This design was run with modified .lib files in place of the original ASAP7 PDK's. Gate delays, capacitances and power were changed (see the excerpt below), so these are not the results of the original ASAP7. The PDK's .lef, .gds and wire RC files are unchanged.

File: src/rtl/hicore_icb_splitter_pkg.sv
// Shared constants for the HiCore ICB 1-to-3 splitter: target IDs,
// default address map and base widths.
package hicore_icb_splitter_pkg;

  localparam int HiCore_ADDR_SIZE = 32;
  localparam int HiCore_REG_SIZE  = 32;
  localparam int NUM_TGT          = 3;
  localparam int TGT_ID_W         = 2;

  typedef enum logic [TGT_ID_W-1:0] {
    TGT_CLINT = 2'd0,
    TGT_PLIC  = 2'd1,
    TGT_MEM   = 2'd2
  } tgt_e;

  localparam logic [HiCore_ADDR_SIZE-1:0] DEF_CLINT_BASE = 32'h0200_0000;
  localparam logic [HiCore_ADDR_SIZE-1:0] DEF_CLINT_MASK = 32'hFFFF_0000;
  localparam logic [HiCore_ADDR_SIZE-1:0] DEF_PLIC_BASE  = 32'h0C00_0000;
  localparam logic [HiCore_ADDR_SIZE-1:0] DEF_PLIC_MASK  = 32'hFC00_0000;

endpackage

File: src/rtl/hicore_outs_fifo.sv
// In-order FIFO of outstanding target IDs; count doubles as the splitter's
// outstanding counter.
module hicore_outs_fifo
  import hicore_icb_splitter_pkg::*;
#(
  parameter int DEPTH = 4,
  parameter int CNT_W = $clog2(DEPTH) + 1
) (
  input  logic                clk,
  input  logic                rst_n,
  input  logic                push,
  input  logic [TGT_ID_W-1:0] din,
  input  logic                pop,
  output logic [TGT_ID_W-1:0] dout,
  output logic                full,
  output logic                empty,
  output logic [CNT_W-1:0]    count
);

  localparam int PTR_W = $clog2(DEPTH);

  logic [TGT_ID_W-1:0] mem_q [DEPTH];
  logic [TGT_ID_W-1:0] mem_d [DEPTH];
  logic [PTR_W-1:0]    wr_ptr_q, wr_ptr_d;
  logic [PTR_W-1:0]    rd_ptr_q, rd_ptr_d;
  logic [CNT_W-1:0]    cnt_q, cnt_d;
  logic                do_push, do_pop;

  assign full    = (cnt_q == CNT_W'(DEPTH));
  assign empty   = (cnt_q == '0);
  assign count   = cnt_q;
  assign dout    = mem_q[rd_ptr_q];
  assign do_push = push & !full;
  assign do_pop  = pop & !empty;

  // DEPTH is a power of two, so pointer overflow is the modulo wrap.
  always_comb begin
    mem_d    = mem_q;
    wr_ptr_d = wr_ptr_q;
    rd_ptr_d = rd_ptr_q;
    cnt_d    = cnt_q;
    if (do_push) begin
      mem_d[wr_ptr_q] = din;
      wr_ptr_d        = wr_ptr_q + PTR_W'(1);
    end
    if (do_pop) begin
      rd_ptr_d = rd_ptr_q + PTR_W'(1);
    end
    case ({do_push, do_pop})
      2'b10:   cnt_d = cnt_q + CNT_W'(1);
      2'b01:   cnt_d = cnt_q - CNT_W'(1);
      default: cnt_d = cnt_q;
    endcase
  end

  always_ff @(posedge clk or negedge rst_n) begin
    if (!rst_n) begin
      for (int i = 0; i < DEPTH; i++) mem_q[i] <= '0;
      wr_ptr_q <= '0;
      rd_ptr_q <= '0;
      cnt_q    <= '0;
    end else begin
      mem_q    <= mem_d;
      wr_ptr_q <= wr_ptr_d;
      rd_ptr_q <= rd_ptr_d;
      cnt_q    <= cnt_d;
    end
  end

endmodule

File: src/rtl/hicore_icb_splitter.sv
// 1-to-3 ICB splitter (CLINT / PLIC / memory) with in-order response steering.
// Handshake: a transfer happens on a cycle where valid && ready; valid never waits on ready.
module hicore_icb_splitter
  import hicore_icb_splitter_pkg::*;
#(
  parameter int                 ADDR_W     = HiCore_ADDR_SIZE,
  parameter int                 DATA_W     = HiCore_REG_SIZE,
  parameter int                 OUTS_DEPTH = 4,
  parameter logic [ADDR_W-1:0]  CLINT_BASE = DEF_CLINT_BASE,
  parameter logic [ADDR_W-1:0]  CLINT_MASK = DEF_CLINT_MASK,
  parameter logic [ADDR_W-1:0]  PLIC_BASE  = DEF_PLIC_BASE,
  parameter logic [ADDR_W-1:0]  PLIC_MASK  = DEF_PLIC_MASK,
  parameter int                 CNT_W      = $clog2(OUTS_DEPTH) + 1
) (
  input  logic                        clk,
  input  logic                        rst_n,
  input  logic                        m_icb_cmd_valid,
  output logic                        m_icb_cmd_ready,
  input  logic                        m_icb_cmd_read,
  input  logic [ADDR_W-1:0]           m_icb_cmd_addr,
  input  logic [DATA_W-1:0]           m_icb_cmd_wdata,
  input  logic [DATA_W/8-1:0]         m_icb_cmd_wmask,
  output logic                        m_icb_rsp_valid,
  input  logic                        m_icb_rsp_ready,
  output logic                        m_icb_rsp_err,
  output logic [DATA_W-1:0]           m_icb_rsp_rdata,
  output logic [NUM_TGT-1:0]          t_icb_cmd_valid,
  input  logic [NUM_TGT-1:0]          t_icb_cmd_ready,
  output logic                        t_icb_cmd_read,
  output logic [ADDR_W-1:0]           t_icb_cmd_addr,
  output logic [DATA_W-1:0]           t_icb_cmd_wdata,
  output logic [DATA_W/8-1:0]         t_icb_cmd_wmask,
  input  logic [NUM_TGT-1:0]          t_icb_rsp_valid,
  output logic [NUM_TGT-1:0]          t_icb_rsp_ready,
  input  logic [NUM_TGT-1:0]          t_icb_rsp_err,
  input  logic [NUM_TGT*DATA_W-1:0]   t_icb_rsp_rdata,
  output logic [CNT_W-1:0]            outs_cnt
);

  tgt_e                cmd_tgt;
  logic                sel0, sel1;
  logic [TGT_ID_W-1:0] head;
  logic                full, empty, push, pop;

  assign t_icb_cmd_read  = m_icb_cmd_read;
  assign t_icb_cmd_addr  = m_icb_cmd_addr;
  assign t_icb_cmd_wdata = m_icb_cmd_wdata;
  assign t_icb_cmd_wmask = m_icb_cmd_wmask;

  assign sel0 = ((m_icb_cmd_addr & CLINT_MASK) == CLINT_BASE);
  assign sel1 = !sel0 && ((m_icb_cmd_addr & PLIC_MASK) == PLIC_BASE);

  always_comb begin
    cmd_tgt = TGT_MEM;
    if (sel0)      cmd_tgt = TGT_CLINT;
    else if (sel1) cmd_tgt = TGT_PLIC;
  end

  // Ready depends only on decode and fill level, never on the response pop.
  always_comb begin
    t_icb_cmd_valid = '0;
    m_icb_cmd_ready = 1'b0;
    case (cmd_tgt)
      TGT_CLINT: begin
        t_icb_cmd_valid[0] = m_icb_cmd_valid & !full;
        m_icb_cmd_ready    = t_icb_cmd_ready[0] & !full;
      end
      TGT_PLIC: begin
        t_icb_cmd_valid[1] = m_icb_cmd_valid & !full;
        m_icb_cmd_ready    = t_icb_cmd_ready[1] & !full;
      end
      default: begin
        t_icb_cmd_valid[2] = m_icb_cmd_valid & !full;
        m_icb_cmd_ready    = t_icb_cmd_ready[2] & !full;
      end
    endcase
  end

  // Only the FIFO head may present a response; everything else stalls.
  always_comb begin
    m_icb_rsp_valid = 1'b0;
    m_icb_rsp_err   = 1'b0;
    m_icb_rsp_rdata = '0;
    t_icb_rsp_ready = '0;
    if (!empty) begin
      case (head)
        2'd0: begin
          m_icb_rsp_valid    = t_icb_rsp_valid[0];
          m_icb_rsp_err      = t_icb_rsp_err[0];
          m_icb_rsp_rdata    = t_icb_rsp_rdata[0*DATA_W +: DATA_W];
          t_icb_rsp_ready[0] = m_icb_rsp_ready;
        end
        2'd1: begin
          m_icb_rsp_valid    = t_icb_rsp_valid[1];
          m_icb_rsp_err      = t_icb_rsp_err[1];
          m_icb_rsp_rdata    = t_icb_rsp_rdata[1*DATA_W +: DATA_W];
          t_icb_rsp_ready[1] = m_icb_rsp_ready;
        end
        default: begin
          m_icb_rsp_valid    = t_icb_rsp_valid[2];
          m_icb_rsp_err      = t_icb_rsp_err[2];
          m_icb_rsp_rdata    = t_icb_rsp_rdata[2*DATA_W +: DATA_W];
          t_icb_rsp_ready[2] = m_icb_rsp_ready;
        end
      endcase
    end
  end

  assign push = m_icb_cmd_valid & m_icb_cmd_ready;
  assign pop  = m_icb_rsp_valid & m_icb_rsp_ready;

  hicore_outs_fifo #(
    .DEPTH (OUTS_DEPTH),
    .CNT_W (CNT_W)
  ) u_outs_fifo (
    .clk   (clk),
    .rst_n (rst_n),
    .push  (push),
    .din   (cmd_tgt),
    .pop   (pop),
    .dout  (head),
    .full  (full),
    .empty (empty),
    .count (outs_cnt)
  );

endmodule

File: config.mk
export PLATFORM = asap7
export DESIGN_NAME = hicore_icb_splitter
export DESIGN_NICKNAME = d
export VERILOG_FILES = /design/src/rtl/hicore_icb_splitter_pkg.sv /design/src/rtl/hicore_outs_fifo.sv /design/src/rtl/hicore_icb_splitter.sv
export SDC_FILE = /design/constraint.sdc
export NUM_CORES = 1
export LEC_CHECK = 0
export ABC_AREA = 1
export BUFFER_PORTS_ARGS = -buffer_cell BUFx2_ASAP7_75t_R
export CORE_AREA = 0.5 0.5 8.5 12.6
export CORNER = TC
export CTS_BUF_LIST = BUFx8_ASAP7_75t_R
export DETAILED_ROUTE_END_ITERATION = 8
export DIE_AREA = 0 0 9 13.1
export PLACE_DENSITY = 0.83
export SYNTH_ARGS = -nofsm -noshare
export SYNTH_HDL_FRONTEND = slang
export SYNTH_HIERARCHICAL = 1
export SYNTH_MINIMUM_KEEP_SIZE = 0
export SYNTH_SLANG_ARGS = --single-unit
export TC_NLDM_LIB_FILES = /design/modified/asap7sc7p5t_AO_RVT_TT_nldm_211120.lib /design/modified/asap7sc7p5t_INVBUF_RVT_TT_nldm_220122.lib /design/modified/asap7sc7p5t_OA_RVT_TT_nldm_211120.lib /design/modified/asap7sc7p5t_SIMPLE_RVT_TT_nldm_211120.lib /design/modified/asap7sc7p5t_SEQ_RVT_TT_nldm_220123.lib
File: constraint.sdc
# times in ps, capacitances in fF
create_clock -name clk -period 460 [get_ports clk]
set_input_delay 92 -clock clk [delete_from_list [all_inputs] [get_ports clk]]
set_output_delay 92 -clock clk [all_outputs]
set_load 1 [all_outputs]
File: asap7_excerpts/config.mk
# From asap7/config.mk (excerpt)
# A value set with ?= is a default, which the design's own settings replace.
export DONT_USE_CELLS          = *x1p*_ASAP7* *xp*_ASAP7*
export DONT_USE_CELLS          += SDF* ICG*
export MIN_ROUTING_LAYER       ?= M2
export MIN_CLK_ROUTING_LAYER   ?= M4
export MAX_ROUTING_LAYER       ?= M7
File: asap7_excerpts/tech.lef
# From asap7/lef/asap7_tech_1x_201209.lef (excerpt)
LAYER M2
  TYPE ROUTING ;
  DIRECTION HORIZONTAL ;
  WIDTH 0.018 ;
  PITCH 0.045 0.036 ;
END M2
LAYER M3
  TYPE ROUTING ;
  DIRECTION VERTICAL ;
  PITCH 0.036 ;
  WIDTH 0.018 ;
END M3
LAYER M4
  TYPE ROUTING ;
  DIRECTION HORIZONTAL ;
  PITCH 0.048 ;
  WIDTH 0.024 ;
END M4
LAYER M5
  TYPE ROUTING ;
  DIRECTION VERTICAL ;
  PITCH 0.048 ;
  WIDTH 0.024 ;
END M5
LAYER M6
  TYPE ROUTING ;
  DIRECTION HORIZONTAL ;
  PITCH 0.064 ;
  WIDTH 0.032 ;
END M6
LAYER M7
  TYPE ROUTING ;
  DIRECTION VERTICAL ;
  PITCH 0.064 ;
  WIDTH 0.032 ;
  TYPE ROUTING ;
  DIRECTION VERTICAL ;
END M7
# From asap7/lef/asap7sc7p5t_28_R_1x_220121a.lef (excerpt)
SITE asap7sc7p5t
  CLASS CORE ;
  SIZE 0.054 BY 0.270 ;
END asap7sc7p5t
File: asap7_excerpts/setRC.tcl
# From asap7/setRC.tcl (excerpt)
# Resistance in kohm and capacitance in fF, per um of wire. Final timing uses extracted values instead.
set_layer_rc -layer M2 -resistance 4.62311E-02 -capacitance 1.84542E-01
set_layer_rc -layer M3 -resistance 3.63251E-02 -capacitance 1.53955E-01
set_layer_rc -layer M4 -resistance 2.03083E-02 -capacitance 1.89434E-01
set_layer_rc -layer M5 -resistance 1.93005E-02 -capacitance 1.71593E-01
set_layer_rc -layer M6 -resistance 1.18619E-02 -capacitance 1.76146E-01
set_layer_rc -layer M7 -resistance 1.25311E-02 -capacitance 1.47030E-01
set_wire_rc -signal -resistance 3.23151E-02 -capacitance 1.73323E-01
set_wire_rc -clock -resistance 5.13971E-02 -capacitance 1.44549E-01
File: asap7_excerpts/modified/cells.lib
/* modified .lib (not the original values) */
/* An excerpt, not the whole library; the values are the modified ones that the flow read. It holds,
   for a selection of cell families, the type with the most instances after synthesis. Some cells of
   the worst setup path after layout are included. Some of that path's arcs have their delay table,
   with only the index points near the path's slews and loads. Of an arc's conditions, only those
   that set its delay on the path are kept. The other tables are samples, cut to their first index
   points. Units and nominal conditions, the same in each file, are given once. Everything else is
   left out. */
/* /design/modified/asap7sc7p5t_AO_RVT_TT_nldm_211120.lib (modified) */
library (asap7sc7p5t_AO_RVT_TT_nldm_211120) {
  delay_model : table_lookup;
  capacitive_load_unit (1,ff);
  leakage_power_unit : "1pW";
  time_unit : "1ps";
  voltage_unit : "1V";
  nom_voltage : 0.7;
  lu_table_template (delay_template_7x7_x1) {
    variable_1 : input_net_transition;
    variable_2 : total_output_net_capacitance;
  }
  cell (AO21x1_ASAP7_75t_R) {
    area : 0.08748;
    pin (Y) {
      direction : output;
      function : "(A1 * A2) + (B)";
      timing () {
        related_pin : "B";
        timing_sense : positive_unate;
        timing_type : combinational;
        when : "(!A1 * A2)";
        cell_fall (delay_template_7x7_x1) {
          index_1 ("10, 20, 40");
          index_2 ("0.72, 1.44");
          values ( \
            "29.7788, 33.8984", \
            "33.2335, 37.3256", \
            "39.0713, 43.3014" \
          );
        }
      }
    }
    pin (A1) {
      direction : input;
      capacitance : 0.689471;
    }
    pin (A2) {
      direction : input;
      capacitance : 0.706825;
    }
    pin (B) {
      direction : input;
      capacitance : 0.707714;
    }
  }
  cell (AO221x1_ASAP7_75t_R) {
    area : 0.1458;
    leakage_power () {
      value : 69.642;
    }
    pin (Y) {
      direction : output;
      function : "(A1 * A2) + (B1 * B2) + (C)";
    }
    pin (A1) {
      direction : input;
      capacitance : 0.585168;
    }
    pin (A2) {
      direction : input;
      capacitance : 0.542631;
    }
    pin (B1) {
      direction : input;
      capacitance : 0.642117;
    }
    pin (B2) {
      direction : input;
      capacitance : 0.601343;
    }
    pin (C) {
      direction : input;
      capacitance : 0.597256;
    }
  }
}
/* /design/modified/asap7sc7p5t_INVBUF_RVT_TT_nldm_220122.lib (modified) */
library (asap7sc7p5t_INVBUF_RVT_TT_nldm_211120) {
  lu_table_template (delay_template_7x7_x1) {
    variable_1 : input_net_transition;
    variable_2 : total_output_net_capacitance;
  }
  power_lut_template (power_template_7x7_x1) {
    variable_1 : input_transition_time;
    variable_2 : total_output_net_capacitance;
  }
  cell (BUFx2_ASAP7_75t_R) {
    area : 0.0729;
    leakage_power () {
      value : 75.0343;
    }
    pin (Y) {
      direction : output;
      function : "A";
      internal_power () {
        related_pin : "A";
        rise_power (power_template_7x7_x1) {
          index_1 ("5, 10");
          index_2 ("1.44, 2.88, 5.76");
          values ( \
            "0.112965, 0.118368, 0.123246", \
            "0.110596, 0.11555, 0.121074" \
          );
        }
      }
    }
    pin (A) {
      direction : input;
      capacitance : 0.582364;
    }
  }
  cell (BUFx3_ASAP7_75t_R) {
    area : 0.08748;
    pin (Y) {
      direction : output;
      function : "A";
      timing () {
        related_pin : "A";
        timing_sense : positive_unate;
        timing_type : combinational;
        cell_fall (delay_template_7x7_x1) {
          index_1 ("5, 10, 20");
          index_2 ("1.44, 2.88, 5.76");
          values ( \
            "16.9723, 19.244, 23.0779", \
            "18.6996, 20.9777, 24.8101", \
            "22.463, 24.7211, 28.5323" \
          );
        }
      }
    }
    pin (A) {
      direction : input;
      capacitance : 0.686253;
    }
  }
  cell (INVx1_ASAP7_75t_R) {
    area : 0.04374;
    leakage_power () {
      value : 30.6953;
    }
    pin (Y) {
      direction : output;
      function : "!A";
      timing () {
        related_pin : "A";
        timing_sense : negative_unate;
        timing_type : combinational;
        cell_fall (delay_template_7x7_x1) {
          index_1 ("20, 40");
          index_2 ("0.72, 1.44, 2.88");
          values ( \
            "10.2072, 13.508, 18.5857", \
            "13.4017, 18.0008, 24.829" \
          );
        }
      }
    }
    pin (A) {
      direction : input;
      capacitance : 0.60133;
    }
  }
}
/* /design/modified/asap7sc7p5t_SIMPLE_RVT_TT_nldm_211120.lib (modified) */
library (asap7sc7p5t_SIMPLE_RVT_TT_nldm_211120) {
  lu_table_template (delay_template_7x7_x1) {
    variable_1 : input_net_transition;
    variable_2 : total_output_net_capacitance;
  }
  power_lut_template (power_template_7x7_x1) {
    variable_1 : input_transition_time;
    variable_2 : total_output_net_capacitance;
  }
  cell (AND2x2_ASAP7_75t_R) {
    area : 0.08748;
    leakage_power () {
      value : 136.305;
    }
    pin (Y) {
      direction : output;
      function : "(A * B)";
      timing () {
        related_pin : "B";
        timing_sense : positive_unate;
        timing_type : combinational;
        cell_fall (delay_template_7x7_x1) {
          index_1 ("10, 20, 40");
          index_2 ("1.44, 2.88, 5.76");
          values ( \
            "19.0421, 21.9047, 26.7761", \
            "22.4227, 25.2668, 30.1516", \
            "28.366, 31.3088, 36.1785" \
          );
        }
      }
      internal_power () {
        related_pin : "B";
        rise_power (power_template_7x7_x1) {
          index_1 ("5, 10, 20");
          index_2 ("1.44, 2.88");
          values ( \
            "0.169844, 0.177533", \
            "0.166564, 0.174168", \
            "0.160654, 0.165068" \
          );
        }
      }
    }
    pin (A) {
      direction : input;
      capacitance : 0.628324;
    }
    pin (B) {
      direction : input;
      capacitance : 0.684219;
    }
  }
  cell (NAND2x1_ASAP7_75t_R) {
    area : 0.08748;
    leakage_power () {
      value : 45.6178;
    }
    pin (Y) {
      direction : output;
      function : "(!A) + (!B)";
      timing () {
        related_pin : "B";
        timing_sense : negative_unate;
        timing_type : combinational;
        cell_rise (delay_template_7x7_x1) {
          index_1 ("10, 20");
          index_2 ("2.88, 5.76, 11.52, 23.04");
          values ( \
            "16.7572, 26.9211, 46.9847, 86.9479", \
            "19.9333, 30.0524, 50.2364, 90.1727" \
          );
        }
      }
    }
    pin (A) {
      direction : input;
      capacitance : 1.15851;
    }
    pin (B) {
      direction : input;
      capacitance : 1.15869;
    }
  }
  cell (NOR2x1_ASAP7_75t_R) {
    area : 0.08748;
    leakage_power () {
      value : 43.4933;
    }
    pin (Y) {
      direction : output;
      function : "(!A * !B)";
    }
    pin (A) {
      direction : input;
      capacitance : 1.11151;
    }
    pin (B) {
      direction : input;
      capacitance : 1.12907;
    }
  }
  cell (NOR2x2_ASAP7_75t_R) {
    area : 0.1458;
    pin (Y) {
      direction : output;
      function : "(!A * !B)";
      timing () {
        related_pin : "B";
        timing_sense : negative_unate;
        timing_type : combinational;
        cell_fall (delay_template_7x7_x1) {
          index_1 ("20, 40, 80");
          index_2 ("2.88, 5.76");
          values ( \
            "15.2439, 20.4169", \
            "20.1363, 26.8697", \
            "26.6672, 35.9895" \
          );
        }
      }
    }
    pin (A) {
      direction : input;
      capacitance : 2.14318;
    }
    pin (B) {
      direction : input;
      capacitance : 2.27642;
    }
  }
  cell (TIEHIx1_ASAP7_75t_R) {
    area : 0.04374;
    leakage_power () {
      value : 0.605015;
    }
    pin (H) {
      direction : output;
      function : "1";
    }
  }
  cell (XOR2x2_ASAP7_75t_R) {
    area : 0.16038;
    leakage_power () {
      value : 107.683;
    }
    pin (Y) {
      direction : output;
      function : "(A * !B) + (!A * B)";
      timing () {
        related_pin : "A";
        timing_sense : positive_unate;
        timing_type : combinational;
        when : "!B";
        cell_rise (delay_template_7x7_x1) {
          index_1 ("5, 10, 20");
          index_2 ("1.44, 2.88, 5.76");
          values ( \
            "24.1892, 28.2916, 35.3224", \
            "25.4559, 29.5555, 36.5862", \
            "27.8047, 31.8852, 38.8913" \
          );
        }
      }
    }
    pin (A) {
      direction : input;
      capacitance : 1.16946;
    }
    pin (B) {
      direction : input;
      capacitance : 1.23448;
    }
  }
}
/* /design/modified/asap7sc7p5t_SEQ_RVT_TT_nldm_220123.lib (modified) */
library (asap7sc7p5t_SEQ_RVT_TT_nldm_220123) {
  lu_table_template (delay_template_7x7) {
    variable_1 : input_net_transition;
    variable_2 : total_output_net_capacitance;
  }
  power_lut_template (passive_power_template_7x1) {
    variable_1 : input_transition_time;
  }
  cell (DFFASRHQNx1_ASAP7_75t_R) {
    area : 0.37908;
    leakage_power () {
      value : 173.133;
    }
    pin (QN) {
      direction : output;
      function : "IQN";
      timing () {
        related_pin : "CLK";
        timing_sense : non_unate;
        timing_type : rising_edge;
        cell_rise (delay_template_7x7) {
          index_1 ("10, 20");
          index_2 ("1.44, 2.88, 5.76");
          values ( \
            "63.4332, 72.7361, 88.1139", \
            "67.1094, 76.4024, 91.7747" \
          );
        }
      }
    }
    pin (CLK) {
      direction : input;
      capacitance : 0.50456;
      internal_power () {
        when : "(!D * !RESETN * !SETN * !QN)";
        rise_power (passive_power_template_7x1) {
          index_1 ("5, 10, 20");
          values ( \
            "0.240313, 0.237697, 0.233305" \
          );
        }
      }
    }
    pin (D) {
      direction : input;
      capacitance : 0.61223;
    }
    pin (RESETN) {
      direction : input;
      capacitance : 0.806371;
    }
    pin (SETN) {
      direction : input;
      capacitance : 1.1766;
    }
    ff (IQN,IQNN) {
      clear : "!SETN";
      clocked_on : "CLK";
      next_state : "!D";
      preset : "!RESETN";
    }
  }
}
(results with the modified .lib)
# == Word-level counts from Yosys, hierarchy flattened ==
# Cells that the tools add are included.
# totals
register_bits,15
in_bits,178
out_inout_bits,113
wordCells,65
# classes
n_addsub,4
order_cmp,3
eq_ne,7
muxes,23
bitwise_logic,10
n_reduce_logical,11
# op_table
op,count
case mux 32 bit (2 select lines),1
two-way mux 32 bit,1
"== test 16 x 10 -> 1 bit, second input constant",1
two-way mux 2 bit,5
bitwise AND 1 bit,8
bitwise mux 8 bit,1
two-way mux 1 bit,8
"== test 2 x 1 -> 1 bit, second input constant",3
"== test 6 x 2 -> 1 bit, second input constant",1
"greater-or-equal comparator 3 bit, second input constant",2
inverter 2 -> 3 bit,2
case mux 1 bit (2 select lines),3
case mux 3 bit (2 select lines),1
"adder 2 x 1 -> 2 bit, second input constant",2
binary-select mux 2 bit (select 2 bit),1
demux 2 bit (select 2 bit),1
logical NOT 2 bit,2
OR reduction 2 bit,2
"adder 3 x 1 -> 3 bit, second input constant",1
"== test 3 bit, second input constant",1
logical NOT 1 bit,3
logical NOT 3 bit,1
"less-than comparator 3 x 1 -> 1 bit, second input constant",1
two-way mux 3 bit,1
4 further kinds,5

# == Logic depth before layout (Yosys ltp) ==
# depth
ltp_word,11
depth_mapped,14
depth_no_buf,14

# == Modules after synthesis ==
# The synthesis kept the hierarchy.
# by_module_without_submodules
module,n_inst,cells_each,area_each_um2,seq_area_each_um2
hicore_icb_splitter,1,225,21.608,0.000
hicore_outs_fifo,1,100,14.434,5.686

# == Worst setup path before layout ==
# OpenSTA, ideal clock, no wires.
# synth_path
path_kind,reg-to-reg
startpoint,register u_outs_fifo.rd_ptr_q[1]
endpoint,"register u_outs_fifo.cnt_q[1], in the netlist u_outs_fifo/count[1]"
setup_ps,20.6
arrival_time_ps,407.0
t_required_ps,439.4
path_slack_ps,32.5
stages_incl_launch_ff,14
path_buffers,1
synth_period_minus_slack_ps,427.5
path_cell_list,DFFASRHQNx1 -> INVx1 -> AO21x1 -> AO21x1 -> NAND2x1 -> BUFx12f -> NOR2x2 -> AO221x2 -> AND2x2 -> AND2x2 -> NAND2x1 -> NAND2x1 -> AND2x2 -> NOR2x2
# synth_between
elab_chain_len,11
elab_cells_between_ends,14
classes_between,eq/ne (3); mux (6); bitwise (3); reduce/logical (2)
# synth_lines
item,line,text
from (decl),hicore_outs_fifo.sv:25,"logic [PTR_W-1:0] rd_ptr_q, rd_ptr_d;"
from (signal assigned),hicore_outs_fifo.sv:65,rd_ptr_q <= rd_ptr_d;
inverter 2 -> 3 bit (implied by the code) (*),hicore_outs_fifo.sv:32,assign dout = mem_q[rd_ptr_q];
binary-select mux 2 bit (select 2 bit) (*),hicore_outs_fifo.sv:32,
two-way mux 2 bit (implied by the code) (*) (2 in a row),hicore_outs_fifo.sv:32,
via head[1],hicore_icb_splitter.sv:42,logic [TGT_ID_W-1:0] head;
== test 2 x 1 -> 1 bit / logical NOT 2 bit (equally long branches),hicore_icb_splitter.sv:86,case (head)
case mux 1 bit (2 select lines) (*),hicore_icb_splitter.sv:86,
two-way mux 1 bit (*),hicore_icb_splitter.sv:85,if (!empty) begin
bitwise AND 1 bit (*),hicore_icb_splitter.sv:110,assign pop = m_icb_rsp_valid & m_icb_rsp_ready;
via pop,hicore_icb_splitter.sv:43,"logic full, empty, push, pop;"
bitwise AND 1 bit (*),hicore_outs_fifo.sv:34,assign do_pop = pop & !empty;
== test 2 x 1 -> 1 bit / == test 2 bit (equally long branches),hicore_outs_fifo.sv:49,"case ({do_push, do_pop})"
case mux 3 bit (2 select lines) / nonzero test 2 bit (equally long branches),n/a,
to (signal assigned),hicore_outs_fifo.sv:66,cnt_q <= cnt_d;
to (decl),hicore_outs_fifo.sv:26,"logic [CNT_W-1:0] cnt_q, cnt_d;"
# Mark *: on every way through the listed nets, which the timed path passes. The rest lies on a longest branch. The select of a mux whose other input is x is not followed.
# A chain may end at the register's enable or synchronous reset.

# == Worst setup path after layout ==
# layout_path
startpoint,register u_outs_fifo.rd_ptr_q[0]
endpoint,output port m_icb_rsp_rdata[1]
# layout_between
elab_chain_len,7
elab_cells_between_ends,8
classes_between,eq/ne (1); mux (5); bitwise (1); reduce/logical (1)
# layout_lines
item,line,text
inverter 2 -> 3 bit (implied by the code) (*),hicore_outs_fifo.sv:32,
binary-select mux 2 bit (select 2 bit) (*),hicore_outs_fifo.sv:32,
two-way mux 2 bit (implied by the code) (*) (2 in a row),hicore_outs_fifo.sv:32,
via head[1],hicore_icb_splitter.sv:42,
== test 2 x 1 -> 1 bit / logical NOT 2 bit (equally long branches),hicore_icb_splitter.sv:86,
case mux 32 bit (2 select lines) (*),hicore_icb_splitter.sv:86,
two-way mux 32 bit (*),hicore_icb_splitter.sv:85,
to (decl),hicore_icb_splitter.sv:26,"output logic [DATA_W-1:0] m_icb_rsp_rdata,"
# Marks and branches as above.

# == Use of the excerpt's cells after synthesis ==
# synth_cells_by_type
cell_type,count,total_area_um2
AND2x2,84,7.348
BUFx2,72,5.249
AO221x1,29,4.228
NOR2x1,23,2.012
NAND2x1,16,1.400
DFFASRHQNx1,15,5.686
INVx1,14,0.612
NOR2x2,11,1.604
AO21x1,8,0.700
XOR2x2,4,0.642
BUFx3,3,0.262
TIEHIx1,1,0.044
types not in the excerpt (15),45,6.255
all cells,325,36.042

# == Cell delays on the worst setup path of the routed design ==
# Loads are pin plus wire capacitance. Wire resistance can move a delay away from a plain table lookup.
# layout_path_start
path_kind,reg-to-output
launch_clk_at_ps,43.9
# layout_path_arcs
cell_type,pins,edge_in_out,input_wire_delay_ps,in_slew_ps,fanout,load_fF,arc_delay_ps,out_arrival_ps
DFFASRHQNx1,CLK->QN,rise->rise,0.0,13.2,3,2.19,69.4,113.3
INVx1,A->Y,rise->fall,0.2,36.6,3,2.78,23.2,136.7
AO21x1,B->Y,fall->fall,0.3,27.4,1,1.16,37.8,174.8
AO21x1,B->Y,fall->fall,0.1,17.8,1,1.36,36.0,211.0
NAND2x1,B->Y,fall->rise,0.1,19.6,3,6.02,30.6,241.7
NOR2x2,B->Y,rise->fall,0.4,54.0,2,3.28,23.4,265.5
BUFx12f,A->Y,fall->fall,0.2,25.0,34,23.63,28.6,294.3
AO221x1,A2->Y,fall->fall,5.0,26.4,1,1.03,48.2,347.4
AND2x2,B->Y,fall->fall,0.1,19.3,1,0.72,20.7,368.3
BUFx3,A->Y,fall->fall,0.1,8.0,1,1.19,17.6,385.9
# layout_path_end
arrival_time_ps,386.0
t_required_ps,368.0
path_slack_ps,-18.0

(results with the modified .lib)
==> flow_metrics.tcl <==
set metrics [dict create \
    synth_warnings 33 \
    maxSlewHeadroom_pct 67.4 \
    status "finished, violations left" \
    drt_iter0_drc 95 \
    routabilityCongestion 0.562 \
    hpwlAfterDp_um 772 \
    synthArstFlopShare_pct 100 \
    top_post_synthesis_cells_by_area "AND2x2 20%, DFFASRHQNx1 16%, BUFx2 15%, AO221x1 12%, NOR2x1 5.6%" \
    dieWidth_um 9 \
    grt_busiest_layer "M3" \
    slew_viol_final 0 \
    critical_path.startpoint_type "register" \
    hold_fix_buffers_cts 0 \
    antenna_cells_inserted 0 \
    nNetsFinal 633 \
    max-vdd-ir-drop_v 0.00239 \
    route.detailed.vias_per_inst 5.86 \
    worst_skew_pair.late_latency_ps 44 \
    fraction_of_post_synthesis_cell_area_in_the_top_cell_type_by_area_pct 20.4 \
    netlist_instances 325 \
    row_count 44 \
    fin_setup_tns_ps -538 \
    power_mw 0.559 \
    synth.avg_cell_area_um2 0.111 \
    top_level_ports 291 \
    worst_hold_path_type "in -> async" \
    timing.setup.critical_path_class "reg -> out" \
    cp_data_arrival_time_ps 386 \
    cts-root-buf "BUFx8" \
    period_needed_ps 478 \
    clkSlewWorstSetupHoldPaths_ps 13 \
    grt_first_pass_wirelength_mm 1.36 \
    cts.htree.levels 1 \
    routed-via-count 3175 \
    coreArea_um2 94.3 \
    drt-wirelength-per-cell_um 1.66 \
    grt-ovfl-total 0 \
    synth.yosys.seq_area_share_pct 15.8 \
    area_growth_syn_to_layout_pct 34.0 \
    tritoncts_clock_tree "built" \
    numClockSinks 15 \
    routed_wl_um 901 \
    grt.m3_usage_pct 18.1 \
    failing_checks "negative setup slack" \
    max-clock-path-buffers 2 \
    buffer_ports.inserted 184 \
    grt_max_degree 37 \
    p_leak_nw 24.4 \
    worst-path-max-fanout 34 \
    worst_clock_skew_ps 1.33 \
    setup_failing_eps_final 34 \
    hold_viol 0 \
    drt_pre_antenna_iters 4 \
    worst_pin_slew_ps 104 \
    gr-usage-all-layers_pct 8.84 \
    postRouteAntennaNets 0 \
    drc 0 \
    numCtsBuffers 3 \
    dieArea_um2 118 \
    syn_area_um2 36.0 \
    synthFlopType "DFFASRHQNx1" \
    stdcell_area_um2 48.3 \
    grtUsagem2_pct 16.2 \
    required_ps 368 \
    cap_viol_max_count 0 \
    finalWorstSetupSlack_ps -18.0 \
    finalCritPeriodShare_pct 104 \
    dpl_cell_area_um2 46.5 \
    synth_top_area_cell "AND2x2" \
    power_density_over_the_cells_nw_per_um2 11600 \
    die_h_um 13.1 \
    first_global_vias 3227 \
    critPathCaptureType "output port" \
    postSynthRegisterBits 15 \
    grt_setup_unrepaired "yes" \
    max_freq_mhz 2090 \
    grtUsagem4_pct 4.45 \
    start_util_pct 38.2 \
    final_layout_size_suffix_gt1_share_pct 70.3 \
    finish.utilization_pct 51.2 \
    synth_cell_types 27 \
]
-- layout by cell type (no fill, tap or decap), drive strengths merged --
cell type	n
BUF	198
NOR2	34
TIEHI	15
AND5	1
AOI21	2
AND3	5
NAND2	25
NAND3	7
AO21	8
INV	20
XOR2	5
AO221	34
AND2	85
DFFASRHQN	15
-- path summary, 6_finish.rpt --
| path | start | endpoint | slack [ps] | cells after the start |
|---|---|---|---|---|
| worst max-delay path | u_outs_fifo/rd_ptr_q[0] | m_icb_rsp_rdata[1] | -18 | 9 |
| max in group asynchronous | rst_n | u_outs_fifo/count[1] | 391 | 1 |
| min in group clk | u_outs_fifo/mem_q[3] | u_outs_fifo/mem_q[3] | 76 | 2 |
| worst max register to register | u_outs_fifo/rd_ptr_q[0] | u_outs_fifo/count[1] | 22 | 13 |
| worst min-delay path | rst_n | u_outs_fifo/mem_q[5] | 51 | 1 |
| worst min register to register | u_outs_fifo/mem_q[3] | u_outs_fifo/mem_q[3] | 76 | 2 |
-- cells in the mapped netlist (2+ instances only) --
library cell  instances
BUFx3                 3
NAND3x1               6
BUFx2                72
AO221x2               5
AOI21x1               2
NAND2x1              16
DFFASRHQNx1          15
AND2x2               84
INVx2                 3
NAND2x2               9
BUFx6f                8
NOR2x1               23
AO21x1                8
AO221x1              29
INVx1                14
XOR2x2                4
NOR2x2               11
AND3x1                4
-- worst max-delay path: stages, from the launching register on --
cell and delay (ps):
DFFASRHQNx1 69, INVx1 23, AO21x1 38, AO21x1 36, NAND2x1 31, NOR2x2 23
BUFx12f 29, AO221x1 48, AND2x2 21, BUFx3 18
-- area by class of cell --
type	instances	area (µm²)
tie cells	15	0.656
well taps	88	2.57
clock inverters	1	0.0437
inverters	19	0.948
fillers	476	46.0
flip-flops and latches	15	5.69
multi-input cells	206	22.4
repair buffers	195	15.4
clock buffers	3	0.525
-- layer usage --
layer | up-vias | wire length (µm)
M1 | 1237 | -
M2 | 1488 | 249
M3 | 280 | 393
M4 | 110 | 181
M5 | 60 | 54
M6 | 0 | 22
M7 | - | 0
-- sequential cells by signal (all words and copies together), names as in the netlist --
name and flops:
u_outs_fifo/count 3, u_outs_fifo/mem_q 8, u_outs_fifo/wr_ptr_q 2, u_outs_fifo/rd_ptr_q 2
-- logic make-up (layout without fill, tap and decap cells) --
group	Yosys count	count (layout)	share of synthesized area, %
and+or+nand+nor	157	157	43.4
buffers and inverters	103	218	21.9
AOI/OAI and AO/OA	44	44	16.5
DFF	15	15	15.8
xor gates and xnor gates	5	5	2.27
other	1	15	0.121
-- power breakdown --
| part | internal [mW] | leakage (nW) | switching, mW |
|---|---|---|---|
| combinational | 0.229 | 22.3 | 0.224 |
| clock | 0.0148 | 0.409 | 0.0131 |
| sequential | 0.0555 | 1.68 | 0.0231 |
| total | 0.299 | 24.4 | 0.260 |
-- stage by stage --
step,instances,hold WS (ps),worst slack [ps]
after floorplan,339,68.9,32.5
after global placement,533,76.9,13.7
after detailed placement,533,77.0,6.16
after CTS,541,52.0,-16.2
after global routing,542,51.8,-26.8
final,542,51.4,-18.0
-- timing repair --
action                     CTS  global route
cloned                       0             1
setup endpoints to repair   34            34
gates resized for setup     32             8
pin swaps                    2             1
setup buffers                4             0
No activity file was read; power rests on OpenSTA's default activity.
